==> src/rtl/bram_dual_port_ctrl.sv <==
// Dual-port request/response front end for a true dual-port byte-enable BRAM.
// Arbitrates same-address write collisions between ports A and B. Each port
// buffers returning read data in a 2-entry FIFO so that its response channel
// can apply back-pressure without losing results.
module bram_dual_port_ctrl #(
  parameter int ADDR_WIDTH = 10,
  parameter int DATA_WIDTH = 32,
  parameter int BE_WIDTH   = DATA_WIDTH / 8
) (
  input  logic                  CLK,
  input  logic                  RST_N,
  // port A request/response
  input  logic                  a_req_valid,
  output logic                  a_req_ready,
  input  logic                  a_req_write,
  input  logic [ADDR_WIDTH-1:0] a_req_addr,
  input  logic [DATA_WIDTH-1:0] a_req_data,
  input  logic [BE_WIDTH-1:0]   a_req_mask,
  output logic                  a_rsp_valid,
  input  logic                  a_rsp_ready,
  output logic [DATA_WIDTH-1:0] a_rsp_data,
  // port B request/response
  input  logic                  b_req_valid,
  output logic                  b_req_ready,
  input  logic                  b_req_write,
  input  logic [ADDR_WIDTH-1:0] b_req_addr,
  input  logic [DATA_WIDTH-1:0] b_req_data,
  input  logic [BE_WIDTH-1:0]   b_req_mask,
  output logic                  b_rsp_valid,
  input  logic                  b_rsp_ready,
  output logic [DATA_WIDTH-1:0] b_rsp_data,
  // RAM port A
  output logic [ADDR_WIDTH-1:0] bram_addr_a,
  output logic [DATA_WIDTH-1:0] bram_di_a,
  output logic                  bram_we_a,
  output logic                  bram_re_a,
  output logic [BE_WIDTH-1:0]   bram_be_a,
  input  logic [DATA_WIDTH-1:0] bram_do_a,
  // RAM port B
  output logic [ADDR_WIDTH-1:0] bram_addr_b,
  output logic [DATA_WIDTH-1:0] bram_di_b,
  output logic                  bram_we_b,
  output logic                  bram_re_b,
  output logic [BE_WIDTH-1:0]   bram_be_b,
  input  logic [DATA_WIDTH-1:0] bram_do_b
);

  // Index 0 is port A and index 1 is port B. Both ports share the logic below.
  logic [1:0]            valid, write, ok, ready, fire, deq, rsp_valid, rsp_ready;
  logic [ADDR_WIDTH-1:0] addr    [2];
  logic [DATA_WIDTH-1:0] do_in   [2];
  logic [DATA_WIDTH-1:0] rsp_data[2];
  logic                  conflict;
  logic                  prio;       // 0 = A wins the next collision

  assign valid     = {b_req_valid, a_req_valid};
  assign write     = {b_req_write, a_req_write};
  assign rsp_ready = {b_rsp_ready, a_rsp_ready};
  assign addr[0]   = a_req_addr;
  assign addr[1]   = b_req_addr;
  assign do_in[0]  = bram_do_a;
  assign do_in[1]  = bram_do_b;

  for (genvar p = 0; p < 2; p++) begin : g_port
    logic                  inflight;   // read issued last cycle, data is on DO now
    logic [1:0]            count;
    logic                  rd_ptr, wr_ptr;
    logic [DATA_WIDTH-1:0] fifo [2];
    logic [1:0]            occ;
    logic                  push, pop;

    assign occ         = count + {1'b0, inflight};
    assign rsp_valid[p] = (count != 2'd0) | inflight;
    // Older buffered data goes first. Otherwise DO is bypassed straight out.
    assign rsp_data[p] = (count != 2'd0) ? fifo[rd_ptr] : do_in[p];
    assign deq[p]      = rsp_valid[p] & rsp_ready[p];
    // A read may enter when a slot is free or a slot frees this cycle.
    assign ok[p]       = write[p] | (occ < 2'd2) | deq[p];
    // Unconsumed DO must be captured now because the next read replaces it.
    assign push        = inflight & ~(deq[p] & (count == 2'd0));
    assign pop         = deq[p] & (count != 2'd0);

    // Track the outstanding read and the FIFO pointers and occupancy.
    always_ff @(posedge CLK or negedge RST_N) begin
      // NOTE: state uses non-blocking assignments, so every register samples pre-edge values.
      if (!RST_N) begin
        inflight <= 1'b0;
        count    <= 2'd0;
        rd_ptr   <= 1'b0;
        wr_ptr   <= 1'b0;
      end else begin
        inflight <= fire[p] & ~write[p];
        count    <= count + {1'b0, push} - {1'b0, pop};
        if (push) wr_ptr <= ~wr_ptr;
        if (pop)  rd_ptr <= ~rd_ptr;
      end
    end

    // Capture read data into the FIFO storage.
    always_ff @(posedge CLK) begin
      // NOTE: storage has no reset. The count/pointers decide what is valid.
      if (push) fifo[wr_ptr] <= do_in[p];
    end
  end

  // Arbitrate: a same-address pair where either side writes goes to one port.
  always_comb begin
    // NOTE: every output gets a default first, so no path can infer a latch.
    conflict = 1'b0;
    ready    = 2'b00;
    conflict = valid[0] & ok[0] & valid[1] & ok[1] &
               (addr[0] == addr[1]) & (write[0] | write[1]);
    if (RST_N) begin
      ready[0] = ok[0] & ~(conflict & prio);
      ready[1] = ok[1] & ~(conflict & ~prio);
    end
  end

  assign fire = valid & ready;

  // Alternate the collision winner on every conflict cycle.
  always_ff @(posedge CLK or negedge RST_N) begin
    if (!RST_N)        prio <= 1'b0;
    else if (conflict) prio <= ~prio;
  end

  assign a_req_ready = ready[0];
  assign b_req_ready = ready[1];
  assign a_rsp_valid = rsp_valid[0];
  assign b_rsp_valid = rsp_valid[1];
  assign a_rsp_data  = rsp_data[0];
  assign b_rsp_data  = rsp_data[1];

  assign bram_addr_a = a_req_addr;
  assign bram_di_a   = a_req_data;
  assign bram_be_a   = a_req_mask;
  assign bram_we_a   = fire[0] & write[0];
  assign bram_re_a   = fire[0] & ~write[0];

  assign bram_addr_b = b_req_addr;
  assign bram_di_b   = b_req_data;
  assign bram_be_b   = b_req_mask;
  assign bram_we_b   = fire[1] & write[1];
  assign bram_re_b   = fire[1] & ~write[1];

endmodule

==> config.mk <==
export PLATFORM = asap7
export DESIGN_NAME = bram_dual_port_ctrl
export DESIGN_NICKNAME = d
export VERILOG_FILES = /design/src/rtl/bram_dual_port_ctrl.sv
export SDC_FILE = /design/constraint.sdc
export NUM_CORES = 1
export LEC_CHECK = 0
export ABC_AREA = 1
export ABC_CLOCK_PERIOD_IN_PS = 335
export BUFFER_PORTS_ARGS = -buffer_cell BUFx4_ASAP7_75t_R
export CORE_UTILIZATION = 45
export CORNER = TC
export DETAILED_ROUTE_END_ITERATION = 8
export GPL_ROUTABILITY_DRIVEN = 0
export PLACE_DENSITY_LB_ADDON = 0.2
export SETUP_SLACK_MARGIN = 10.0
export SLEW_MARGIN = 20
export SYNTH_ARGS = -nofsm -noshare
export SYNTH_HDL_FRONTEND = slang
export SYNTH_SLANG_ARGS = --single-unit
==> constraint.sdc <==
# times in ps, capacitances in fF
create_clock -name CLK -period 335 [get_ports CLK]
set_input_delay 83.75 -clock CLK [delete_from_list [all_inputs] [get_ports CLK]]
set_output_delay 83.75 -clock CLK [all_outputs]
set_load 0.5 [all_outputs]
==> impl_metrics.py, run 1 <==
metrics = {
    "floorplan": {
        "core_um2": 239,
        "initial_core_util_pct": 45.7,
        "die_x_um": 17.6,
        "fp-row-count": 57,
        "io_pins": 328,
        "die_area_um2": 309,
        "die_y_um": 17.6,
    },
    "place": {
        "placedCellCount": 1018,
        "hpwl_um": 1460,
        "port_buffers": 183,
    },
    "cells_and_area": {
        "final.fill_count": 1235,
        "layoutNonFillerInstCount": 1073,
        "syn_to_final_growth_pct": 25.5,
        "final_nets": 1110,
        "finish.utilization_pct": 57.3,
        "drive_gt1_share_pct": 52.6,
        "antenna_cells": 0,
    },
    "drt": {
        "first_pass_iters": 2,
        "via_count": 7368,
        "viasPerCell": 6.87,
        "wl_per_cell_um": 2.07,
        "drc": 0,
        "finalWirelength_um": 2220,
        "ant_nets": 0,
        "first_iter_violations": 90,
    },
    "cts": {
        "insertion_delay_ps": 83,
        "cts_tree": "done",
        "cts.sinks": 139,
        "cts_inserted_buffers": 17,
        "clockRootBuffer": "BUFx4",
        "cts_buffer_depth": 2,
        "clkSlewWorstSetupHoldPaths_ps": 15,
        "htreeDepth": 4,
    },
    "logic_synthesis": {
        "synth_comb_area_leader": "compound AO/OA/AOI/OAI gates",
        "synth_most_common_cell": "NAND2x1",
        "yosys-top-cells-count": "NAND2x1 (140), OA21x2 (129), DFFHQNx1 (128)",
        "yosysWarnings": 1,
        "postSynthCellCount": 826,
        "synth_top_area_cell": "DFFHQNx1",
        "synthFlopType": "DFFHQNx1",
        "synth-seq-area-share_pct": 38.0,
        "ys_ff_latch": 139,
        "yosys.area.top_type_share_pct": 34.2,
        "synth-simple-area-share_pct": 19.3,
        "synth_area_per_cell_um2": 0.132,
        "syn_area_um2": 109,
        "synth_xor_area_share_pct": 2.94,
        "ys_types": 25,
        "synth_fa_ha_area_share_pct": 0,
        "async_flop_share_pct": 7.91,
        "synth_compound_area_share_pct": 28.3,
        "yosys-top-cells-area": "DFFHQNx1 (34%), OA21x2 (12%), NAND2x1 (11%)",
    },
    "setup_path": {
        "start_kind": "register",
        "arrival_ps": 333,
        "path_class": "register to primary output",
        "worstPathRequired_ps": 251,
        "r2r_slack_ps": 14,
        "cp_max_fo": 3,
        "rr_startpoint": "g_port[0].count[1]",
        "end_kind": "primary output",
        "startpoint": "g_port[1].count[0]",
    },
    "flow_run": {
        "maxCapViolations": 0,
    },
    "power": {
        "vdd_ir_drop_max_mv": 7.87,
        "p_leak_uw": 0.124,
        "finalPower_uw": 3570,
        "powerDensity_nw_per_um2": 26100,
    },
    "status": {
        "outcome": "finished, violations left",
        "violations": "negative setup slack",
    },
    "sta": {
        "tightest_slew_ps": 89.5,
        "clock_skew_ps": 5.78,
        "period_minus_slack_ps": 417,
        "hold_violations": 0,
        "relSlewSlack_pct": 72.0,
        "fin_crit_sh_pct": 124,
        "slew_viol_final": 0,
        "totalNegativeSetupSlack_ps": -4246,
        "worst_slack_ps": -81.7,
        "max_freq_mhz": 2400,
        "rsz0062_at_grt": "yes",
        "setup_violations": 71,
    },
    "global_routing": {
        "track_usage_pct": 8.68,
        "grt-ovfl-total": 0,
        "grt_max_degree": 49,
        "first_global_vias": 7148,
        "grt_pass1_wl_um": 3480,
    },
    "min_path": {
        "hold_class": "primary input to asynchronous set/reset pin",
    },
}
cell families (layout without fill, tap and decap cells):
| logic type | count (synthesis) | in the layout |
|---|---|---|
| other cells | 1 | 11 |
| flops | 139 | 139 |
| compound gates | 266 | 266 |
| xor+xnor | 20 | 20 |
| buf+inv | 167 | 290 |
| simple gates | 233 | 233 |
cells in the final DEF (no fill, tap or decap), types with 2 or more instances in the layout:
master	n
BUFx24	2
NOR3x1	4
INVx3	2
OR3x1	2
OAI21x1	66
AOI21x1	3
BUFx6f	45
CKINVDCx5p33	2
XNOR2x2	4
NAND3x1	2
INVx6	5
AO21x1	3
BUFx12f	16
DFFASRHQNx1	11
INVx2	5
INVx1	16
DFFHQNx1	128
OA22x2	64
BUFx4f	8
XOR2x2	16
NAND2x1	135
BUFx10	18
OA21x2	129
BUFx3	17
TIEHIx1	11
INVx5	3
NOR2x1	74
AND2x2	4
NAND2x2	10
BUFx4	146
BUFx8	2
sequential cells by signal, summed over array words and instances (netlist names):
register	flops
g_port.count	4
g_port.fifo	128
g_port.inflight	2
g_port.rd_ptr	2
g_port.wr_ptr	2
prio	1
critical path: stages (launching register included):
cell         delay, ps
DFFASRHQNx1         75
NAND2x2             27
NAND2x2             12
NAND2x1             15
NOR2x1              14
NOR2x1              14
NAND3x1             17
OAI21x1             28
NOR3x1              25
BUFx4f              22
worst paths after layout:
check | end | cells past startpoint
max reg2reg | g_port[0].fifo[0][7] | 10
min in group CLK | g_port[1].inflight | 2
min | g_port[0].rd_ptr | 2
max | bram_we_b | 9
max in group asynchronous | g_port[1].wr_ptr | 2
min reg2reg | g_port[1].fifo[1][31] | 1
final cells by class:
cell class                 instances  area [µm²]  area share [%]
clock buffer                      21        4.56            3.33
clock inverter                    11        1.56            1.14
inverter                          22        1.14           0.829
multi-input combinational        519        55.7            40.6
sequential                       139        41.5            30.3
tap                              114        3.32            2.42
tie                               11       0.481           0.351
timing repair buffer             235        28.8            21.0
timing repair inverter             1       0.117          0.0850
layer usage:
layer	track usage, %	wire, µm	up-vias
M1	-	-	2888
M2	19.6	890	3895
M3	15.7	965	359
M4	4.16	226	204
M5	3.39	127	22
M6	0.327	6	0
M7	0	0	-
through the flow:
| step | setup slack [ps] | instance area, µm² | hold WS [ps] |
|---|---|---|---|
| after detailed placement | -29.5 | 124 | 53.1 |
| after global routing | -101 | 137 | 12.8 |
| final | -81.7 | 137 | 16.8 |
| after floorplan | 11.0 | 110 | 51.4 |
| after CTS | -87.4 | 136 | 14.7 |
| after global placement | -27.8 | 124 | 53.3 |
where the power goes:
group | switching (µW) | total [µW] | leakage [µW] | internal [µW]
Combinational | 714 | 1920 | 0.0847 | 1210
Clock | 223 | 530 | 0.00834 | 306
Sequential | 205 | 1120 | 0.0310 | 918
timing repair:
| item | 4_1_cts | 5_1_grt |
|---|---|---|
| gates resized for setup | 125 | 20 |
| pin swaps | 25 | 26 |
| hold buffers | 1 | 0 |
| endpoints found under the setup margin | 71 | 124 |
| setup buffers | 11 | 3 |
| hold endpoints to repair | 5 | 0 |
| gates cloned | 10 | 2 |
Power figures use the tool's default switching activity.
==> inputs of run 2 (changes only) <==
ABC_AREA = unset   (was 1)
==> run 2 against run 1 <==
Effect of this change: the run still ends with negative setup slack unresolved; cell count increased by 5.7%; wire length down 1.9%; via count rose by 3.9%; critical path depth decreased by 3; utilization grew 0.32 points; global-route usage up 0.10 points; setup slack got worse by 0.89 ps; first-iteration DRC count grew 50%; combinational power shrank 35%; register-to-register slack about the same; cell area decreased by 2.6%; critical endpoint is now a_req_ready; highest routed layer unchanged.
==> impl_metrics.py, run 2 <==
metrics = {
    "drt": {
        "first_iter_violations": 135,
        "drc": 0,
        "via_count": 7655,
        "ant_nets": 0,
        "viasPerCell": 6.75,
        "wl_per_cell_um": 1.92,
        "first_pass_iters": 4,
        "finalWirelength_um": 2170,
    },
    "cells_and_area": {
        "antenna_cells": 0,
        "finish.utilization_pct": 57.6,
        "mostFrequentLayoutCells": "AO21x1 (192), DFFHQNx1 (128), NOR2x1 (126), BUFx4 (113), INVx1 (79)",
        "drive_gt1_share_pct": 37.3,
        "seq_area_um2": 41.5,
        "final_common_cell": "AO21x1",
        "largest_register_ffs": 128,
        "reg.largest.list": "g_port.fifo x128, g_port.count x4",
        "final.fill_count": 1201,
        "syn_to_final_growth_pct": 25.4,
        "largest-register": "g_port.fifo",
        "multi_input_area_um2": 50.3,
        "final_nets": 1173,
    },
    "cts": {
        "htreeDepth": 4,
        "cts_inserted_buffers": 17,
        "cts_tree": "done",
        "insertion_delay_ps": 83,
        "clockRootBuffer": "BUFx4",
        "cts.sinks": 139,
        "clkSlewWorstSetupHoldPaths_ps": 16,
        "cts_buffer_depth": 2,
        "ctsHoldBuffers": 0,
    },
    "sta": {
        "fin_crit_sh_pct": 125,
        "relSlewSlack_pct": 65.9,
        "setup_violations": 72,
        "tightest_slew_ps": 109,
        "slew_viol_final": 0,
        "hold_violations": 0,
        "max_freq_mhz": 2390,
        "period_minus_slack_ps": 418,
        "clock_skew_ps": 5.23,
        "totalNegativeSetupSlack_ps": -4005,
        "rsz0062_at_grt": "yes",
        "worst_slack_ps": -82.6,
    },
    "status": {
        "outcome": "finished, violations left",
        "violations": "negative setup slack",
    },
    "logic_synthesis": {
        "synth_area_per_cell_um2": 0.120,
        "synthFlopType": "DFFHQNx1",
        "yosys-top-cells-count": "AO21x1 (194), BUFx2 (133), DFFHQNx1 (128)",
        "yosysWarnings": 1,
        "ys_ff_latch": 139,
        "yosys.area.top_type_share_pct": 35.0,
        "ys_types": 30,
        "synth-seq-area-share_pct": 38.9,
        "syn_area_um2": 107,
        "synth_most_common_cell": "AO21x1",
        "yosys-top-cells-area": "DFFHQNx1 (35%), AO21x1 (16%), NOR2x1 (10%)",
        "async_flop_share_pct": 7.91,
        "postSynthCellCount": 891,
        "synth_top_area_cell": "DFFHQNx1",
    },
    "min_path": {
        "hold_class": "primary input to asynchronous set/reset pin",
    },
    "floorplan": {
        "io_pins": 328,
        "die_x_um": 17.4,
        "die_y_um": 17.4,
        "core_um2": 232,
        "fp-row-count": 56,
        "die_area_um2": 302,
        "initial_core_util_pct": 46.0,
    },
    "setup_path": {
        "start_kind": "register",
        "rr_startpoint": "g_port[1].count[0]",
        "worstPathRequired_ps": 251,
        "r2r_slack_ps": 13,
        "cp_max_fo": 5,
        "path_class": "register to primary output",
        "startpoint": "g_port[0].inflight",
        "cp-endpoint": "a_req_ready",
        "r2r-end": "g_port[1].fifo[1][6]",
        "worstRegToRegCells": 8,
        "end_kind": "primary output",
        "arrival_ps": 334,
    },
    "global_routing": {
        "grt_pass1_wl_um": 3460,
        "grt_max_degree": 64,
        "track_usage_pct": 8.78,
        "grt-ovfl-total": 0,
        "first_global_vias": 7124,
    },
    "flow_run": {
        "maxCapViolations": 0,
    },
    "place": {
        "place_ws_ps": -72.7,
        "port_buffers": 183,
        "hpwl_um": 1420,
    },
    "power": {
        "p_leak_uw": 0.121,
        "finalPower_uw": 2970,
        "vdd_ir_drop_max_mv": 6.79,
        "powerDensity_nw_per_um2": 22200,
    },
}
## run 2: cell types whose count changed after synthesis, moves of 7 or more
cell / change
AO21x1: +191
OA21x2: -120
OA211x2: +68
NAND2x1: -66
OA22x2: -64
OAI21x1: -64
INVx1: +60
NOR2x1: +52
XOR2x2: -11
BUFx2: +8
BUFx3: -7
## run 2: logic make-up (layout without fill, tap and decap cells)
logic type	after synthesis	count (layout)	share of synthesized area (%)
buffers and inverters	231	350	14.4
DFF	139	139	38.9
xor gates and xnor gates	14	14	2.11
other	1	11	0.0410
AOI/OAI and AO/OA	277	277	25.1
and+or+nand+nor	229	231	19.4
## run 2: worst min path at each step
| stage | slack [ps] | from | to |
|---|---|---|---|
| 4_1_cts | 2 | RST_N | g_port[1].inflight |
| 5_1_grt | 0.1 | RST_N | g_port[1].inflight |
| 3_5_place_dp | 67 | g_port[0].fifo[1][1] | g_port[0].fifo[1][1] |
| 2_1_floorplan | 63 | RST_N | g_port[0].count[0] |
| 6_report | 4 | RST_N | g_port[0].rd_ptr |
| 3_3_place_gp | 67 | g_port[0].fifo[1][1] | g_port[0].fifo[1][1] |
## run 2: power by group
part           switching, µW  internal [µW]  leakage, µW
Combinational            489            747       0.0797
Clock                    221            413       0.0107
Sequential               182            920       0.0312
## run 2: per-layer routing
metal / up-vias / global-route usage [%] / wire length (µm)
M7: - / 0 / 0
M6: 0 / 0.539 / 11
M5: 28 / 3.38 / 125
M4: 209 / 4.03 / 235
M3: 375 / 15.3 / 914
M2: 3980 / 20.5 / 886
M1: 3063 / - / -
## run 2: critical path: stages, from the launching register on
cell and delay (ps):
DFFASRHQNx1 71, OA21x2 30, OR4x1 22, NAND2x1 14, OR5x1 56, OA211x2 40
BUFx6f 18
## run 2: metrics by stage
| stage | cells | hold WS, ps | instance area [µm²] |
|---|---|---|---|
| global route | 1134 | 0.140 | 134 |
| CTS | 1133 | 2.36 | 133 |
| global placement | 1076 | 67.4 | 121 |
| finish | 1134 | 4.08 | 134 |
| detailed placement | 1076 | 67.3 | 121 |
| floorplan | 901 | 62.6 | 107 |
## run 2: what timing repair did
action | 4_1_cts | 5_1_grt
endpoints found under the setup margin | 72 | 149
pin swaps | 64 | 55
setup buffers | 13 | 3
resized for setup | 121 | 8
cloned | 12 | 0
## run 2: final cells by class
class / count / share of cell area [%]
inverters: 79 / 2.59
flip-flops and latches: 139 / 31.1
well taps: 112 / 2.44
tie cells: 11 / 0.360
clock buffers: 25 / 4.66
repair buffers: 239 / 20.3
multi-input cells: 522 / 37.6
clock inverters: 7 / 0.928
==> inputs of run 3 (changes only) <==
ABC_CLOCK_PERIOD_IN_PS = 451   (was 335)
clock period = 451 ps   (was 335 ps; I/O delays follow)
==> run 3 against run 2 <==
Effect of this change: the run still ends with negative setup slack unresolved; cell area shrank 3.2%; non-clock buffer count fell by 19; via count shrank 3.7%.
==> impl_metrics.py, run 3 (synthesis results as in run 2) <==
metrics = {
    "cells_and_area": {
        "drive_gt1_share_pct": 35.8,
        "final_nets": 1152,
        "mostFrequentLayoutCells": "AO21x1 (194), BUFx4 (156), DFFHQNx1 (128), NOR2x1 (126), INVx1 (77)",
        "antenna_cells": 0,
        "final.fill_count": 1249,
        "largest-register": "g_port.fifo",
        "layoutNonFillerInstCount": 1113,
        "final_common_cell": "AO21x1",
        "syn_to_final_growth_pct": 21.4,
        "reg.largest.list": "g_port.fifo x128, g_port.count x4",
        "largest_register_ffs": 128,
    },
    "sta": {
        "tightest_slew_ps": 162,
        "clock_skew_ps": 5.78,
        "period_minus_slack_ps": 456,
        "relSlewSlack_pct": 49.3,
        "setup_violations": 2,
        "fin_crit_sh_pct": 101,
        "max_freq_mhz": 2190,
        "worst_slack_ps": -4.87,
        "slew_viol_final": 0,
        "hold_slack_ps": 32.3,
        "hold_violations": 0,
        "rsz0062_at_grt": "yes",
    },
    "setup_path": {
        "cpMaxStageDelayCell": "OR5x1",
        "cp_max_fo": 5,
        "worstPathRequired_ps": 338,
        "max_stage_delay_ps": 58,
        "crit_family": "simple AND/OR/NAND/NOR gates",
        "start_kind": "primary input",
        "cp_num_buf_inv": 3,
        "end_kind": "primary output",
        "crit_chain": "BUFx4 > INVx1 > AO222x2 > OR5x1 > OR5x1 > OA211x2 > BUFx6f",
        "timing.critical_path.mode_cell": "OR5x1",
        "path_class": "primary input to primary output",
        "arrival_ps": 343,
    },
    "global_routing": {
        "first_global_vias": 6908,
        "track_usage_pct": 8.05,
        "grt_pass1_wl_um": 3200,
        "grt_max_degree": 66,
        "grt-ovfl-total": 0,
    },
    "drt": {
        "via_count": 7369,
        "first_pass_iters": 3,
        "drc": 0,
        "first_iter_violations": 152,
        "ant_nets": 0,
        "viasPerCell": 6.62,
        "finalWirelength_um": 2050,
        "wl_per_cell_um": 1.84,
    },
    "cts": {
        "insertion_delay_ps": 84,
        "htreeDepth": 4,
        "cts_inserted_buffers": 17,
        "cts.sinks": 139,
        "cts_buffer_depth": 2,
        "ctsHoldBuffers": 0,
        "clockRootBuffer": "BUFx4",
        "clkSlewWorstSetupHoldPaths_ps": 17,
        "cts_tree": "done",
    },
    "flow_run": {
        "maxCapViolations": 0,
    },
    "floorplan": {
        "die_y_um": 17.4,
        "die_area_um2": 302,
        "core_um2": 232,
        "initial_core_util_pct": 46.0,
        "fp-row-count": 56,
        "die_x_um": 17.4,
        "io_pins": 328,
    },
    "place": {
        "hpwl_um": 1380,
        "port_buffers": 183,
        "placedCellCount": 1066,
    },
    "status": {
        "violations": "negative setup slack",
        "outcome": "finished, violations left",
    },
    "power": {
        "vdd_ir_drop_max_mv": 4.85,
        "finalPower_uw": 2090,
        "p_leak_uw": 0.114,
        "powerDensity_nw_per_um2": 16200,
    },
    "min_path": {
        "hold_class": "primary input to asynchronous set/reset pin",
    },
}
## run 3: cell count changes in the layout (fill, tap and decap cells not counted), sizes merged
| cell | change |
|---|---|
| AND2 | -2 |
| BUF | -21 |
| CKINVDC | +2 |
## run 3: where the power goes
group          internal, µW  switching (µW)
Combinational           508             336
Sequential              684             133
Clock                   267             164
Total                  1460             633
## run 3: worst paths after layout
path	start	depth (start not counted)	to	slack [ps]
max in group asynchronous	RST_N	1	g_port[1].rd_ptr	397
min in group CLK	bram_do_a[7]	2	g_port[0].fifo[1][7]	58
hold reg to reg	g_port[1].fifo[1][0]	2	g_port[1].fifo[1][0]	68
setup reg to reg	g_port[0].count[1]	8	g_port[0].fifo[1][25]	77
setup / recovery	b_req_write	7	b_req_ready	-5
hold / removal	RST_N	1	g_port[1].count[1]	32
## run 3: routing by layer
metal,routed length (µm),global-route usage (%),vias up
M5,97,2.82,36
M2,843,17.5,3751
M7,0,0,-
M4,241,4.92,188
M1,-,-,3019
M3,854,14.3,375
M6,10,0.539,0
## run 3: area by class of cell
type	instances	area [µm²]	area share, %
flip-flops and latches	139	41.5	32.1
clock buffers	23	5.39	4.17
tie cells	11	0.481	0.372
multi-input cells	520	49.9	38.5
well taps	112	3.27	2.52
inverters	79	3.50	2.71
clock inverters	9	1.75	1.35
repair buffers	220	23.6	18.2
## run 3: timing repair
| item | in CTS | in global routing |
|---|---|---|
| pin swaps | 10 | 20 |
| setup buffers | 5 | 6 |
| gates resized for setup | 18 | 43 |
| endpoints found under the setup margin | 70 | 64 |
| gates cloned | 0 | 5 |
## run 3: through the flow
step / instance area [µm²] / TNS (ps) / setup WS (ps) / utilization (%)
final: 129 / -9.09 / -4.87 / 55.8
after global routing: 129 / -36.8 / -13.3 / 55.8
after CTS: 127 / -2.18 / -0.864 / 54.9
after detailed placement: 119 / -84.6 / -26.1 / 51.5
after global placement: 119 / -77.6 / -24.0 / 51.5
after floorplan: 107 / 0 / 33.1 / -
